## src/rtl/fixed_to_float.sv

```systemverilog
// Signed fixed-point (Q(WIDTH-FRAC).FRAC) to IEEE-754 single-precision converter.
// Normalises one bit per clock, then rounds to nearest-even in a single ROUND cycle.
module fixed_to_float #(
  parameter int unsigned WIDTH = 32,
  parameter int unsigned FRAC  = 30
) (
  input  logic             clk,
  input  logic             rst,
  input  logic             valid_in,
  input  logic [WIDTH-1:0] fixed_in,
  output logic [31:0]      float_out,
  output logic             done,
  output logic             busy
);

  localparam int unsigned CW       = $clog2(WIDTH) + 1;
  localparam int unsigned EXP_BIAS = 127 + WIDTH - 1 - FRAC;

  localparam logic [1:0] IDLE  = 2'd0;
  localparam logic [1:0] NORM  = 2'd1;
  localparam logic [1:0] ROUND = 2'd2;

  logic [1:0]       state, state_nxt;
  logic             sign, sign_nxt;
  logic             zero, zero_nxt;
  logic [WIDTH-1:0] mag, mag_nxt;
  logic [CW-1:0]    cnt, cnt_nxt;
  logic [31:0]      float_nxt;
  logic             done_nxt;
  logic             busy_nxt;

  logic [22:0]      man;
  logic             guard;
  logic             sticky;
  logic             round_up;
  logic [23:0]      man_sum;
  logic [7:0]       exp_base;
  logic [7:0]       exp_fin;

  // Rounding datapath on the normalised magnitude (leading one at mag[WIDTH-1])
  assign man      = mag[WIDTH-2:WIDTH-24];
  assign guard    = mag[WIDTH-25];

  generate
    if (WIDTH > 25) begin : g_sticky
      assign sticky = |mag[WIDTH-26:0];
    end else begin : g_no_sticky
      assign sticky = 1'b0;
    end
  endgenerate

  assign round_up = guard & (sticky | man[0]);
  assign man_sum  = {1'b0, man} + 24'(round_up);
  assign exp_base = 8'(EXP_BIAS) - 8'(cnt);
  // A carry out of the mantissa leaves it all-zero and bumps the exponent
  assign exp_fin  = exp_base + 8'(man_sum[23]);

  // Next-state and next-output logic
  always_comb begin
    state_nxt = state;
    sign_nxt  = sign;
    zero_nxt  = zero;
    mag_nxt   = mag;
    cnt_nxt   = cnt;
    float_nxt = float_out;
    done_nxt  = 1'b0;
    busy_nxt  = busy;
    case (state)
      IDLE: begin
        if (valid_in) begin
          sign_nxt  = fixed_in[WIDTH-1];
          mag_nxt   = fixed_in[WIDTH-1] ? (~fixed_in + WIDTH'(1)) : fixed_in;
          cnt_nxt   = '0;
          zero_nxt  = (fixed_in == '0);
          busy_nxt  = 1'b1;
          state_nxt = (fixed_in == '0) ? ROUND : NORM;
        end
      end
      NORM: begin
        if (mag[WIDTH-1]) begin
          state_nxt = ROUND;
        end else begin
          mag_nxt = mag << 1;
          cnt_nxt = cnt + CW'(1);
        end
      end
      ROUND: begin
        float_nxt = zero ? 32'h0000_0000 : {sign, exp_fin, man_sum[22:0]};
        done_nxt  = 1'b1;
        busy_nxt  = 1'b0;
        state_nxt = IDLE;
      end
      default: state_nxt = IDLE;
    endcase
  end

  // State and output registers
  always_ff @(posedge clk) begin
    if (rst) begin
      state     <= IDLE;
      sign      <= 1'b0;
      zero      <= 1'b0;
      mag       <= '0;
      cnt       <= '0;
      float_out <= '0;
      done      <= 1'b0;
      busy      <= 1'b0;
    end else begin
      state     <= state_nxt;
      sign      <= sign_nxt;
      zero      <= zero_nxt;
      mag       <= mag_nxt;
      cnt       <= cnt_nxt;
      float_out <= float_nxt;
      done      <= done_nxt;
      busy      <= busy_nxt;
    end
  end

endmodule
```

## config.mk

```make
export PLATFORM = asap7
export DESIGN_NAME = fixed_to_float
export DESIGN_NICKNAME = d
export VERILOG_FILES = /design/src/rtl/fixed_to_float.sv
export SDC_FILE = /design/constraint.sdc
export NUM_CORES = 1
export LEC_CHECK = 0
export ABC_CLOCK_PERIOD_IN_PS = 320
export BUFFER_PORTS_ARGS = -buffer_cell BUFx2_ASAP7_75t_R
export CAP_MARGIN = 0
export CELL_PAD_IN_SITES_DETAIL_PLACEMENT = 1
export CELL_PAD_IN_SITES_GLOBAL_PLACEMENT = 1
export CORE_ASPECT_RATIO = 2
export CORE_UTILIZATION = 46
export CORNER = BC
export DETAILED_ROUTE_END_ITERATION = 12
export PLACE_DENSITY_LB_ADDON = 0.12
export REMOVE_ABC_BUFFERS = 1
export SYNTH_ARGS = -nofsm -noshare
export SYNTH_HDL_FRONTEND = slang
export SYNTH_SLANG_ARGS = --single-unit
export TNS_END_PERCENT = 30
```

## constraint.sdc

```tcl
# times in ps, capacitances in fF
create_clock -name clk -period 320 [get_ports clk]
set_input_delay 64 -clock clk [delete_from_list [all_inputs] [get_ports clk]]
set_output_delay 64 -clock clk [all_outputs]
set_load 5 [all_outputs]
```

==> flow_summary.json, run 1 <==
{
  "outcome": "complete, no violations",
  "period_minus_slack_ps": 268,
  "ctsRootBufferMaster": "BUFx4_ASAP7_75t_R",
  "clkTransAtPathRegs_ps": 19,
  "fin_tns_setup_ps": 0,
  "number_of_diodes": 0,
  "hpwlAfterDp_um": 1100,
  "switching_share_pct": 29.3,
  "area_growth_syn_to_layout_pct": 11.9,
  "synth_largest_type_area_fraction_pct": 33.2,
  "synth_flop_cell": "DFFHQNx1_ASAP7_75t_R",
  "global_route_wire_length_before_repair_um": 2280,
  "routabilityCongestion": 0.527,
  "rrSetupSlack_ps": 52,
  "die-height_um": 19.0,
  "postCtsSetupBuffers": 0,
  "crit_path_cell_trace": "OR5x2 > OR5x1 > OR5x1 > XOR2x2 > AO32x1",
  "p_seq_share_pct": 48.9,
  "synth_cells": 510,
  "ys_top_cells_by_area": "DFFHQNx1_ASAP7_75t_R, XNOR2x2_ASAP7_75t_R, OAI22x1_ASAP7_75t_R",
  "grt_max_degree": 41,
  "yosys_warnings": 1,
  "worst_r2r_startpoint": "mag[7]$_SDFFE_PP0P_",
  "detail_route.first_pass.iterations": 4,
  "placeableCoreArea_sq_um": 142,
  "buffer_ports.inserted": 68,
  "viasPerCell": 6.95,
  "initial_utilization_pct": 47.0,
  "fin_crit_sh_pct": 83.7,
  "grtUsageTotal_pct": 8.88,
  "drc_markers": 0,
  "worst_skew_pair.late_latency_ps": 48,
  "syn_area_per_cell_sq_um": 0.131,
  "yosysMostFrequentCell": "DFFHQNx1_ASAP7_75t_R",
  "synth.lib_cells_used.distinct": 37,
  "vias": 4765,
  "aggregate_global_routing_overflow": 0,
  "drive_above_1_share_pct": 38.1,
  "worst_r2r_path_depth": 5,
  "vias_in_the_first_global_route": 4765,
  "worst_ep_required_time_ps": 359,
  "synth-seq-area-share_pct": 33.2,
  "post_cts_resize_count": 0,
  "ir_drop_mv": 4.09,
  "min_path_type": "reg2reg",
  "power-per-cell-area_mw_per_mm2": 11700,
  "design.die.area_sq_um": 200,
  "drv_cap": 0,
  "netlist_area_sq_um": 66.8,
  "comb_power_share_pct": 22.2,
  "num_rows": 62,
  "rsz0062_at_grt": "no",
  "synth_top_area_cell": "DFFHQNx1_ASAP7_75t_R",
  "hold_viol_final": 0,
  "routedWlPerCell_um": 2.05,
  "totalWireLength_um": 1400,
  "tritoncts": "done",
  "antenna_left": 0,
  "timing.critical_path.mode_cell": "OR5x1_ASAP7_75t_R",
  "fin_nets": 592,
  "worst_path_max_delay_cell": "DFFHQNx1_ASAP7_75t_R",
  "clock-skew-final_ps": 3.21,
  "synth_commonest_cells": "DFFHQNx1_ASAP7_75t_R, INVx1_ASAP7_75t_R, BUFx2_ASAP7_75t_R",
  "cp_slowest_stage_delay_ps": 58,
  "fmax_mhz": 3730,
  "timing.slew.headroom_pct": 59.9,
  "clock_sinks": 76,
  "worst-setup-path-type": "reg2reg",
  "post_cts_hold_buffer_count": 0,
  "switching_power_mw": 0.256,
  "die_w_um": 10.5,
  "detail_route.iter0.violations": 86,
  "max-clock-path-buffers": 2,
  "p_total_mw": 0.875,
  "min-delay-start": "sign$_SDFFE_PP0P_",
  "r2r_end": "float_out[14]$_SDFFE_PP0P_",
  "transition_at_the_pin_with_the_smallest_max_transition_slack_ps": 128,
  "cts_buffers": 9,
  "ys_async_sr_fraction_pct": 0,
  "finalSetupViolCount": 0,
  "timing.hold.worst_path_depth": 1,
  "p_int_mw": 0.619,
  "cp_data_arrival_time_ps": 307,
  "num_io_pins": 69,
  "synth.ff_latch_count": 76,
  "cts_htree_levels": 3,
  "p_clk_share_pct": 28.9,
  "slew_viol_final": 0,
  "biggest_fanout_along_the_worst_timing_path": 9,
  "p_leak_nw": 44.6,
  "worst_setup_path_start_kind": "flop",
  "holdPathEnd": "float_out[31]$_SDFFE_PP0P_",
  "setup.worst_path.end_class": "flop"
}
[kinds of logic (layout without fill, tap and decap cells)]
group	after synthesis	count (layout)	share of synthesized area, %
AOI/OAI and AO/OA	159	159	30.7
xor gates and xnor gates	25	25	6.01
buffers and inverters	97	149	8.36
DFF	76	76	33.2
and+or+nand+nor	153	153	21.7
[power by group through the flow]
stage	combinational, mW	clock (mW)	sequential, mW
2_1_floorplan	0.152	0	0.435
3_5_place_dp	0.195	0	0.441
3_3_place_gp	0.193	0	0.440
6_report	0.194	0.253	0.428
4_1_cts	0.196	0.255	0.428
5_1_grt	0.204	0.267	0.430
[critical path: cells and delay by family (launching register included)]
| kind | cells | cell delay, ps |
|---|---|---|
| compound gates | 1 | 17 |
| xor+xnor | 1 | 28 |
| simple gates | 3 | 153 |
| flops | 1 | 58 |
[layout by cell type (no fill, tap or decap), drive strengths merged]
master and count:
OA22 15, AO21 16, AO22 2, NAND2 25, OAI21 10, NOR2 7, AND2 13, BUF 91
OR5 10, OR2 18, AND5 1, XOR2 3, AOI211 8, OR3 30, NOR3 2, OA211 7
AO221 2, AND4 10, AND3 16, AOI221 3, OA21 29, AO32 28, AO31 1, DFFHQN 76
XNOR2 22, OAI22 23, OA31 8, OR4 21, INV 58, AOI21 7
[flip-flops by register name, summed over array words and instances, names as in the netlist]
register,count
busy,1
cnt,6
done,1
float_out,32
mag,32
sign,1
state,2
zero,1
[layout make-up]
| class | instances | area, sq um |
|---|---|---|
| clock buffer | 16 | 1.79 |
| fill | 1008 | 67.2 |
| inverter | 58 | 2.54 |
| multi-input combinational | 337 | 39.0 |
| sequential | 76 | 22.2 |
| tap | 124 | 3.62 |
| timing repair buffer | 75 | 5.57 |
[how the worst max path moves through the flow]
stage / end / cells past startpoint / startpoint / slack, ps
5_1_grt: float_out[14]$_SDFFE_PP0P_ / 5 / mag[7]$_SDFFE_PP0P_ / 47
3_3_place_gp: float_out[14]$_SDFFE_PP0P_ / 5 / mag[7]$_SDFFE_PP0P_ / 56
4_1_cts: float_out[14]$_SDFFE_PP0P_ / 5 / mag[7]$_SDFFE_PP0P_ / 55
3_5_place_dp: float_out[14]$_SDFFE_PP0P_ / 5 / mag[7]$_SDFFE_PP0P_ / 53
6_report: float_out[14]$_SDFFE_PP0P_ / 5 / mag[7]$_SDFFE_PP0P_ / 52
2_1_floorplan: state[1]$_SDFFE_PP0P_ / 5 / fixed_in[4] / 57
[layer usage]
metal  vias up  wire length [um]  GRT usage (%)
M1        1962                 -              -
M4          41                68           2.01
M5           0                55           3.48
M7           -                 0              0
M6           0                 0              0
M2        2615               486           16.3
M3         147               792           20.8
[stage by stage]
| step | setup slack, ps | hold slack [ps] | instance area (sq um) | util (%) | cells |
|---|---|---|---|---|---|
| final | 52.1 | 35.8 | 74.7 | 52.6 | 686 |
| after global routing | 47.2 | 36.2 | 74.7 | 52.6 | 686 |
| after global placement | 56.0 | 35.4 | 72.9 | 51.4 | 670 |
| after detailed placement | 53.2 | 36.2 | 72.9 | 51.4 | 670 |
| after floorplan | 56.7 | 34.4 | 63.7 | - | 471 |
| after CTS | 55.1 | 36.4 | 74.7 | 52.6 | 686 |
Power figures use the tool's default switching activity.
==> run 2, diff against run 1 <==
--- a/config.mk
+++ b/config.mk
@@ -5,13 +5,13 @@
 export SDC_FILE = /design/constraint.sdc
 export NUM_CORES = 1
 export LEC_CHECK = 0
-export ABC_CLOCK_PERIOD_IN_PS = 320
+export ABC_CLOCK_PERIOD_IN_PS = 230
 export BUFFER_PORTS_ARGS = -buffer_cell BUFx2_ASAP7_75t_R
 export CAP_MARGIN = 0
 export CELL_PAD_IN_SITES_DETAIL_PLACEMENT = 1
 export CELL_PAD_IN_SITES_GLOBAL_PLACEMENT = 1
 export CORE_ASPECT_RATIO = 2
-export CORE_UTILIZATION = 46
+export CORE_UTILIZATION = 42
 export CORNER = BC
 export DETAILED_ROUTE_END_ITERATION = 12
 export PLACE_DENSITY_LB_ADDON = 0.12
==> constraint.sdc (replaced) <==
# times in ps, capacitances in fF
create_clock -name clk -period 230 [get_ports clk]
set_input_delay 46 -clock clk [delete_from_list [all_inputs] [get_ports clk]]
set_output_delay 46 -clock clk [all_outputs]
set_load 5 [all_outputs]
==> run 2 against run 1 <==
Compared with the run above: clock skew shrank 0.20 ps; register-to-register slack lost 43 ps; sequential share of layout area shrank 1.4 points; sequential cell count is the same; cell area grew 5.0%; worst setup slack lost 43 ps; worst hold slack lost 15 ps; cell count grew 6.3%; total power grew 45%; first-iteration DRC count grew 4.7%; fmax grew 21%; wire length grew 8.1%; largest cell class unchanged.
==> flow_summary.json, run 2 (same netlist as run 1, synthesis figures left out) <==
{
  "reg.largest.list": "float_out x32, mag x32, cnt x6",
  "rrSetupSlack_ps": 9,
  "p_total_mw": 1.27,
  "fin_nets": 630,
  "worst_hold_slack_ps": 20.9,
  "detail_route.iter0.violations": 90,
  "tritoncts": "done",
  "hpwlAfterDp_um": 1210,
  "power-per-cell-area_mw_per_mm2": 16100,
  "num_rows": 65,
  "hold_viol_final": 0,
  "p_leak_nw": 49.4,
  "layout_common_cells": "DFFHQNx1_ASAP7_75t_R, BUFx2_ASAP7_75t_R, INVx1_ASAP7_75t_R, BUFx3_ASAP7_75t_R, OA21x2_ASAP7_75t_R",
  "worst_setup_path_start_kind": "flop",
  "dp_slack_ps": 6.75,
  "mostFrequentLayoutCell": "DFFHQNx1_ASAP7_75t_R",
  "ir_drop_mv": 3.78,
  "worst_r2r_startpoint": "mag[7]$_SDFFE_PP0P_",
  "setup.worst_path.end_class": "flop",
  "grt_max_degree": 32,
  "postCtsSetupBuffers": 0,
  "setup_slack_ps": 9.18,
  "viasPerCell": 6.88,
  "num_io_pins": 69,
  "worst_ep_required_time_ps": 268,
  "timing.slew.headroom_pct": 70.6,
  "drc_markers": 0,
  "transition_at_the_pin_with_the_smallest_max_transition_slack_ps": 94.2,
  "finish.utilization_pct": 50.5,
  "aggregate_global_routing_overflow": 0,
  "rsz0062_at_grt": "no",
  "die_w_um": 10.9,
  "placedCellCount": 714,
  "finalNonFillerCells": 729,
  "clock_sinks": 76,
  "cts_htree_levels": 3,
  "worst_skew_pair.late_latency_ps": 47,
  "placement.cell_area_sq_um": 76.6,
  "design.die.area_sq_um": 216,
  "vias": 5019,
  "post_cts_hold_buffer_count": 0,
  "post-route-cell-area_sq_um": 78.4,
  "max-clock-path-buffers": 2,
  "placeableCoreArea_sq_um": 155,
  "die-height_um": 19.8,
  "totalWireLength_um": 1520,
  "detail_route.first_pass.iterations": 3,
  "biggest_fanout_along_the_worst_timing_path": 6,
  "worst-setup-path-type": "reg2reg",
  "initial_utilization_pct": 43.0,
  "routedWlPerCell_um": 2.08,
  "cp_data_arrival_time_ps": 259,
  "worst_r2r_path_depth": 6,
  "ctsRootBufferMaster": "BUFx4_ASAP7_75t_R",
  "timing.hold.worst_path_depth": 3,
  "clkTransAtPathRegs_ps": 18,
  "post_cts_resize_count": 0,
  "slew_viol_final": 0,
  "finalSetupViolCount": 0,
  "period_minus_slack_ps": 221,
  "fmax_mhz": 4530,
  "clock-skew-final_ps": 3.01,
  "drv_cap": 0,
  "outcome": "complete, no violations",
  "antenna_left": 0,
  "vias_in_the_first_global_route": 4930,
  "global_route_wire_length_before_repair_um": 2460,
  "min_path_type": "in2reg",
  "grtUsageTotal_pct": 8.80,
  "routabilityCongestion": 0.540,
  "fin_crit_sh_pct": 96.0,
  "number_of_diodes": 0,
  "area_growth_syn_to_layout_pct": 17.4,
  "r2r_end": "float_out[15]$_SDFFE_PP0P_",
  "drive_above_1_share_pct": 41.9,
  "buffer_ports.inserted": 68,
  "min-delay-start": "fixed_in[19]",
  "cts_buffers": 9,
  "holdPathEnd": "mag[19]$_SDFFE_PP0P_",
  "fin_tns_setup_ps": 0
}
[run 2: layout make-up]
type	count	area, sq um
multi-input combinational	337	39.0
clock buffer	15	1.84
inverter	58	2.54
tap	130	3.79
fill	1089	77.0
timing repair buffer	113	9.07
sequential	76	22.2
[run 2: power breakdown]
part / switching, mW / internal [mW] / total (mW) / leakage [nW]
registers: 0.0245 / 0.546 / 0.570 / 12.4
clock network: 0.169 / 0.197 / 0.366 / 1.50
logic: 0.173 / 0.156 / 0.330 / 35.4
[run 2: worst max-delay path by stage]
stage                              from                          to  slack (ps)  depth (start not counted)
detailed placement  mag[7]$_SDFFE_PP0P_  float_out[14]$_SDFFE_PP0P_           7                          5
global placement    mag[7]$_SDFFE_PP0P_  float_out[14]$_SDFFE_PP0P_           8                          5
global route        mag[7]$_SDFFE_PP0P_  float_out[15]$_SDFFE_PP0P_           2                          6
finish              mag[7]$_SDFFE_PP0P_  float_out[15]$_SDFFE_PP0P_           9                          6
floorplan           mag[7]$_SDFFE_PP0P_  float_out[14]$_SDFFE_PP0P_         -26                          5
CTS                 mag[7]$_SDFFE_PP0P_  float_out[15]$_SDFFE_PP0P_           9                          6
[run 2: worst max-delay path, stage by stage, from the launching register on]
cell                  delay (ps)
DFFHQNx1_ASAP7_75t_R          40
OR5x2_ASAP7_75t_R             40
OR5x1_ASAP7_75t_R             47
OR5x1_ASAP7_75t_R             40
BUFx3_ASAP7_75t_R             17
OAI21x1_ASAP7_75t_R            8
AO32x1_ASAP7_75t_R            18
[run 2: per-layer routing]
layer | global-route usage [%] | share of wire, % | wire, um | up-vias
M7 | 0 | 0 | 0 | -
M6 | 0 | 0 | 0 | 0
M5 | 2.70 | 3.2 | 48 | 0
M4 | 2.02 | 3.7 | 56 | 37
M3 | 20.7 | 57 | 868 | 143
M2 | 16.7 | 36 | 544 | 2802
M1 | - | - | - | 2037
==> run 3, diff against run 2 <==
--- a/config.mk
+++ b/config.mk
@@ -15,7 +15,6 @@
 export CORNER = BC
 export DETAILED_ROUTE_END_ITERATION = 12
 export PLACE_DENSITY_LB_ADDON = 0.12
-export REMOVE_ABC_BUFFERS = 1
 export SYNTH_ARGS = -nofsm -noshare
 export SYNTH_HDL_FRONTEND = slang
 export SYNTH_SLANG_ARGS = --single-unit
==> run 3 against run 2 <==
Compared with the run above: critical path depth is the same; utilization increased by 0.68 points; worst setup slack got worse by 1.8 ps; critical endpoint is now float_out[12]$_SDFFE_PP0P_; global-route usage fell by 0.47 points; total power increased by 10%; clock skew down 0.25 ps; die area is the same; cell area up 1.3%; sequential power about the same; combinational power is essentially flat; sequential share of layout area down 0.36 points; worst hold slack got worse by 0.75 ps.
==> flow_summary.json, run 3 (same netlist as run 1, synthesis figures left out) <==
{
  "outcome": "complete, no violations",
  "die_w_um": 10.9,
  "placement.cell_area_sq_um": 76.7,
  "drive_above_1_share_pct": 42.5,
  "post_cts_resize_count": 0,
  "post_cts_hold_buffer_count": 0,
  "rsz0062_at_grt": "no",
  "tritoncts": "done",
  "p_leak_nw": 50.4,
  "number_of_diodes": 0,
  "drv_cap": 0,
  "cts_htree_levels": 3,
  "routedLengthm2_um": 526,
  "hold_viol_final": 0,
  "die-height_um": 19.8,
  "num_io_pins": 69,
  "worst-setup-path-type": "reg2reg",
  "worst_ep_required_time_ps": 270,
  "slew_viol_final": 0,
  "n_fill_cell": 1093,
  "reg.largest.list": "float_out x32, mag x32, cnt x6",
  "worst_path_max_delay_cell": "OR5x1_ASAP7_75t_R",
  "dp_slack_ps": 4.60,
  "worst_setup_path_start_kind": "flop",
  "crit_path_cell_trace": "OR5x2 > OR5x1 > BUFx3 > OR3x4 > NAND2x1 > AO32x1",
  "vias": 4908,
  "finalSetupViolCount": 0,
  "routed_length_on_m3_um": 812,
  "clock-skew-final_ps": 2.76,
  "grt_max_degree": 28,
  "detail_route.first_pass.iterations": 3,
  "min_path_type": "in2reg",
  "ir_drop_mv": 6.13,
  "totalWireLength_um": 1440,
  "transition_at_the_pin_with_the_smallest_max_transition_slack_ps": 88.7,
  "routed_length_on_m4_um": 59,
  "setup.worst_path.end_class": "flop",
  "clkTransAtPathRegs_ps": 18,
  "layout_common_cells": "DFFHQNx1_ASAP7_75t_R, BUFx2_ASAP7_75t_R, INVx1_ASAP7_75t_R, BUFx3_ASAP7_75t_R, OA21x2_ASAP7_75t_R",
  "fin_nets": 633,
  "aggregate_global_routing_overflow": 0,
  "worst-path-buf-inv": 1,
  "finalNonFillerCells": 733,
  "biggest_fanout_along_the_worst_timing_path": 6,
  "antenna_left": 0,
  "hpwlAfterDp_um": 1180,
  "cts_buffers": 9,
  "routedWlPerCell_um": 1.96,
  "synthesis.nets": 545,
  "clock_sinks": 76,
  "initial_utilization_pct": 43.0,
  "global_route_wire_length_before_repair_um": 2360,
  "fin_tns_setup_ps": 0,
  "design.die.area_sq_um": 216,
  "detail_route.iter0.violations": 121,
  "placedCellCount": 717,
  "area_growth_syn_to_layout_pct": 19.0,
  "cp_slowest_stage_delay_ps": 47,
  "ctsRootBufferMaster": "BUFx4_ASAP7_75t_R",
  "kind_of_cell_with_the_highest_combined_delay_on_the_critical_path": "simple AND/OR/NAND/NOR gates",
  "power-per-cell-area_mw_per_mm2": 17600,
  "num_rows": 65,
  "viasPerCell": 6.70,
  "top_signal_layer_used": "M5",
  "worst_skew_pair.late_latency_ps": 48,
  "placeableCoreArea_sq_um": 155,
  "worst_r2r_path_depth": 6,
  "critical_path_depth": 6,
  "fin_crit_sh_pct": 96.8,
  "cp_data_arrival_time_ps": 263,
  "timing.hold.worst_path_depth": 3,
  "period_minus_slack_ps": 223,
  "vias_in_the_first_global_route": 5063,
  "fmax_mhz": 4490,
  "post-route-cell-area_sq_um": 79.5,
  "postCtsSetupBuffers": 0,
  "routabilityCongestion": 0.510,
  "setup_slack_ps": 7.34,
  "p_total_mw": 1.40,
  "drc_markers": 0,
  "max-clock-path-buffers": 2,
  "mostFrequentLayoutCell": "DFFHQNx1_ASAP7_75t_R",
  "timing.slew.headroom_pct": 72.3,
  "grtUsageTotal_pct": 8.33,
  "buffer_ports.inserted": 68
}
run 3: layout make-up:
type / count / area (sq um) / share of cell area, %
Clock inverter: 2 / 0.146 / 0.183
Clock buffer: 14 / 2.58 / 3.25
Multi-Input combinational cell: 337 / 39.0 / 49.1
Timing Repair Buffer: 116 / 9.21 / 11.6
Inverter: 58 / 2.54 / 3.19
Sequential cell: 76 / 22.2 / 27.9
Tap cell: 130 / 3.79 / 4.77
run 3: path summary, 6_finish.rpt:
check	start	endpoint	slack [ps]
worst max-delay path	mag[9]$_SDFFE_PP0P_	float_out[12]$_SDFFE_PP0P_	7
worst min-delay path	fixed_in[30]	mag[30]$_SDFFE_PP0P_	20
worst max register to register	mag[9]$_SDFFE_PP0P_	float_out[12]$_SDFFE_PP0P_	7
worst min register to register	float_out[31]$_SDFFE_PP0P_	float_out[31]$_SDFFE_PP0P_	36
run 3: metal layers:
metal | up-vias | GRT usage (%)
M2 | 2665 | 15.8
M4 | 35 | 2.09
M3 | 164 | 19.5
M7 | - | 0
M1 | 2044 | -
M5 | 0 | 2.53
M6 | 0 | 0
run 3: power by group:
part	internal (mW)	leakage [nW]	switching [mW]
clock	0.310	2.47	0.186
sequential	0.545	12.5	0.0254
combinational	0.159	35.5	0.170
total	1.01	50.4	0.382
run 3: worst register-to-register path, stage delays in order (launching register included):
cell                  delay [ps]
DFFHQNx2_ASAP7_75t_R          44
OR5x2_ASAP7_75t_R             41
OR5x1_ASAP7_75t_R             47
BUFx3_ASAP7_75t_R             23
OR3x4_ASAP7_75t_R             34
NAND2x1_ASAP7_75t_R            8
AO32x1_ASAP7_75t_R            18
run 3: through the flow:
| stage | util, % | hold slack [ps] |
|---|---|---|
| final | 51.1 | 20.2 |
| after global routing | 51.1 | 16.7 |
| after CTS | 51.1 | 18.5 |
| after detailed placement | 49.4 | 35.7 |
| after global placement | 49.4 | 35.5 |
| after floorplan | - | 34.4 |
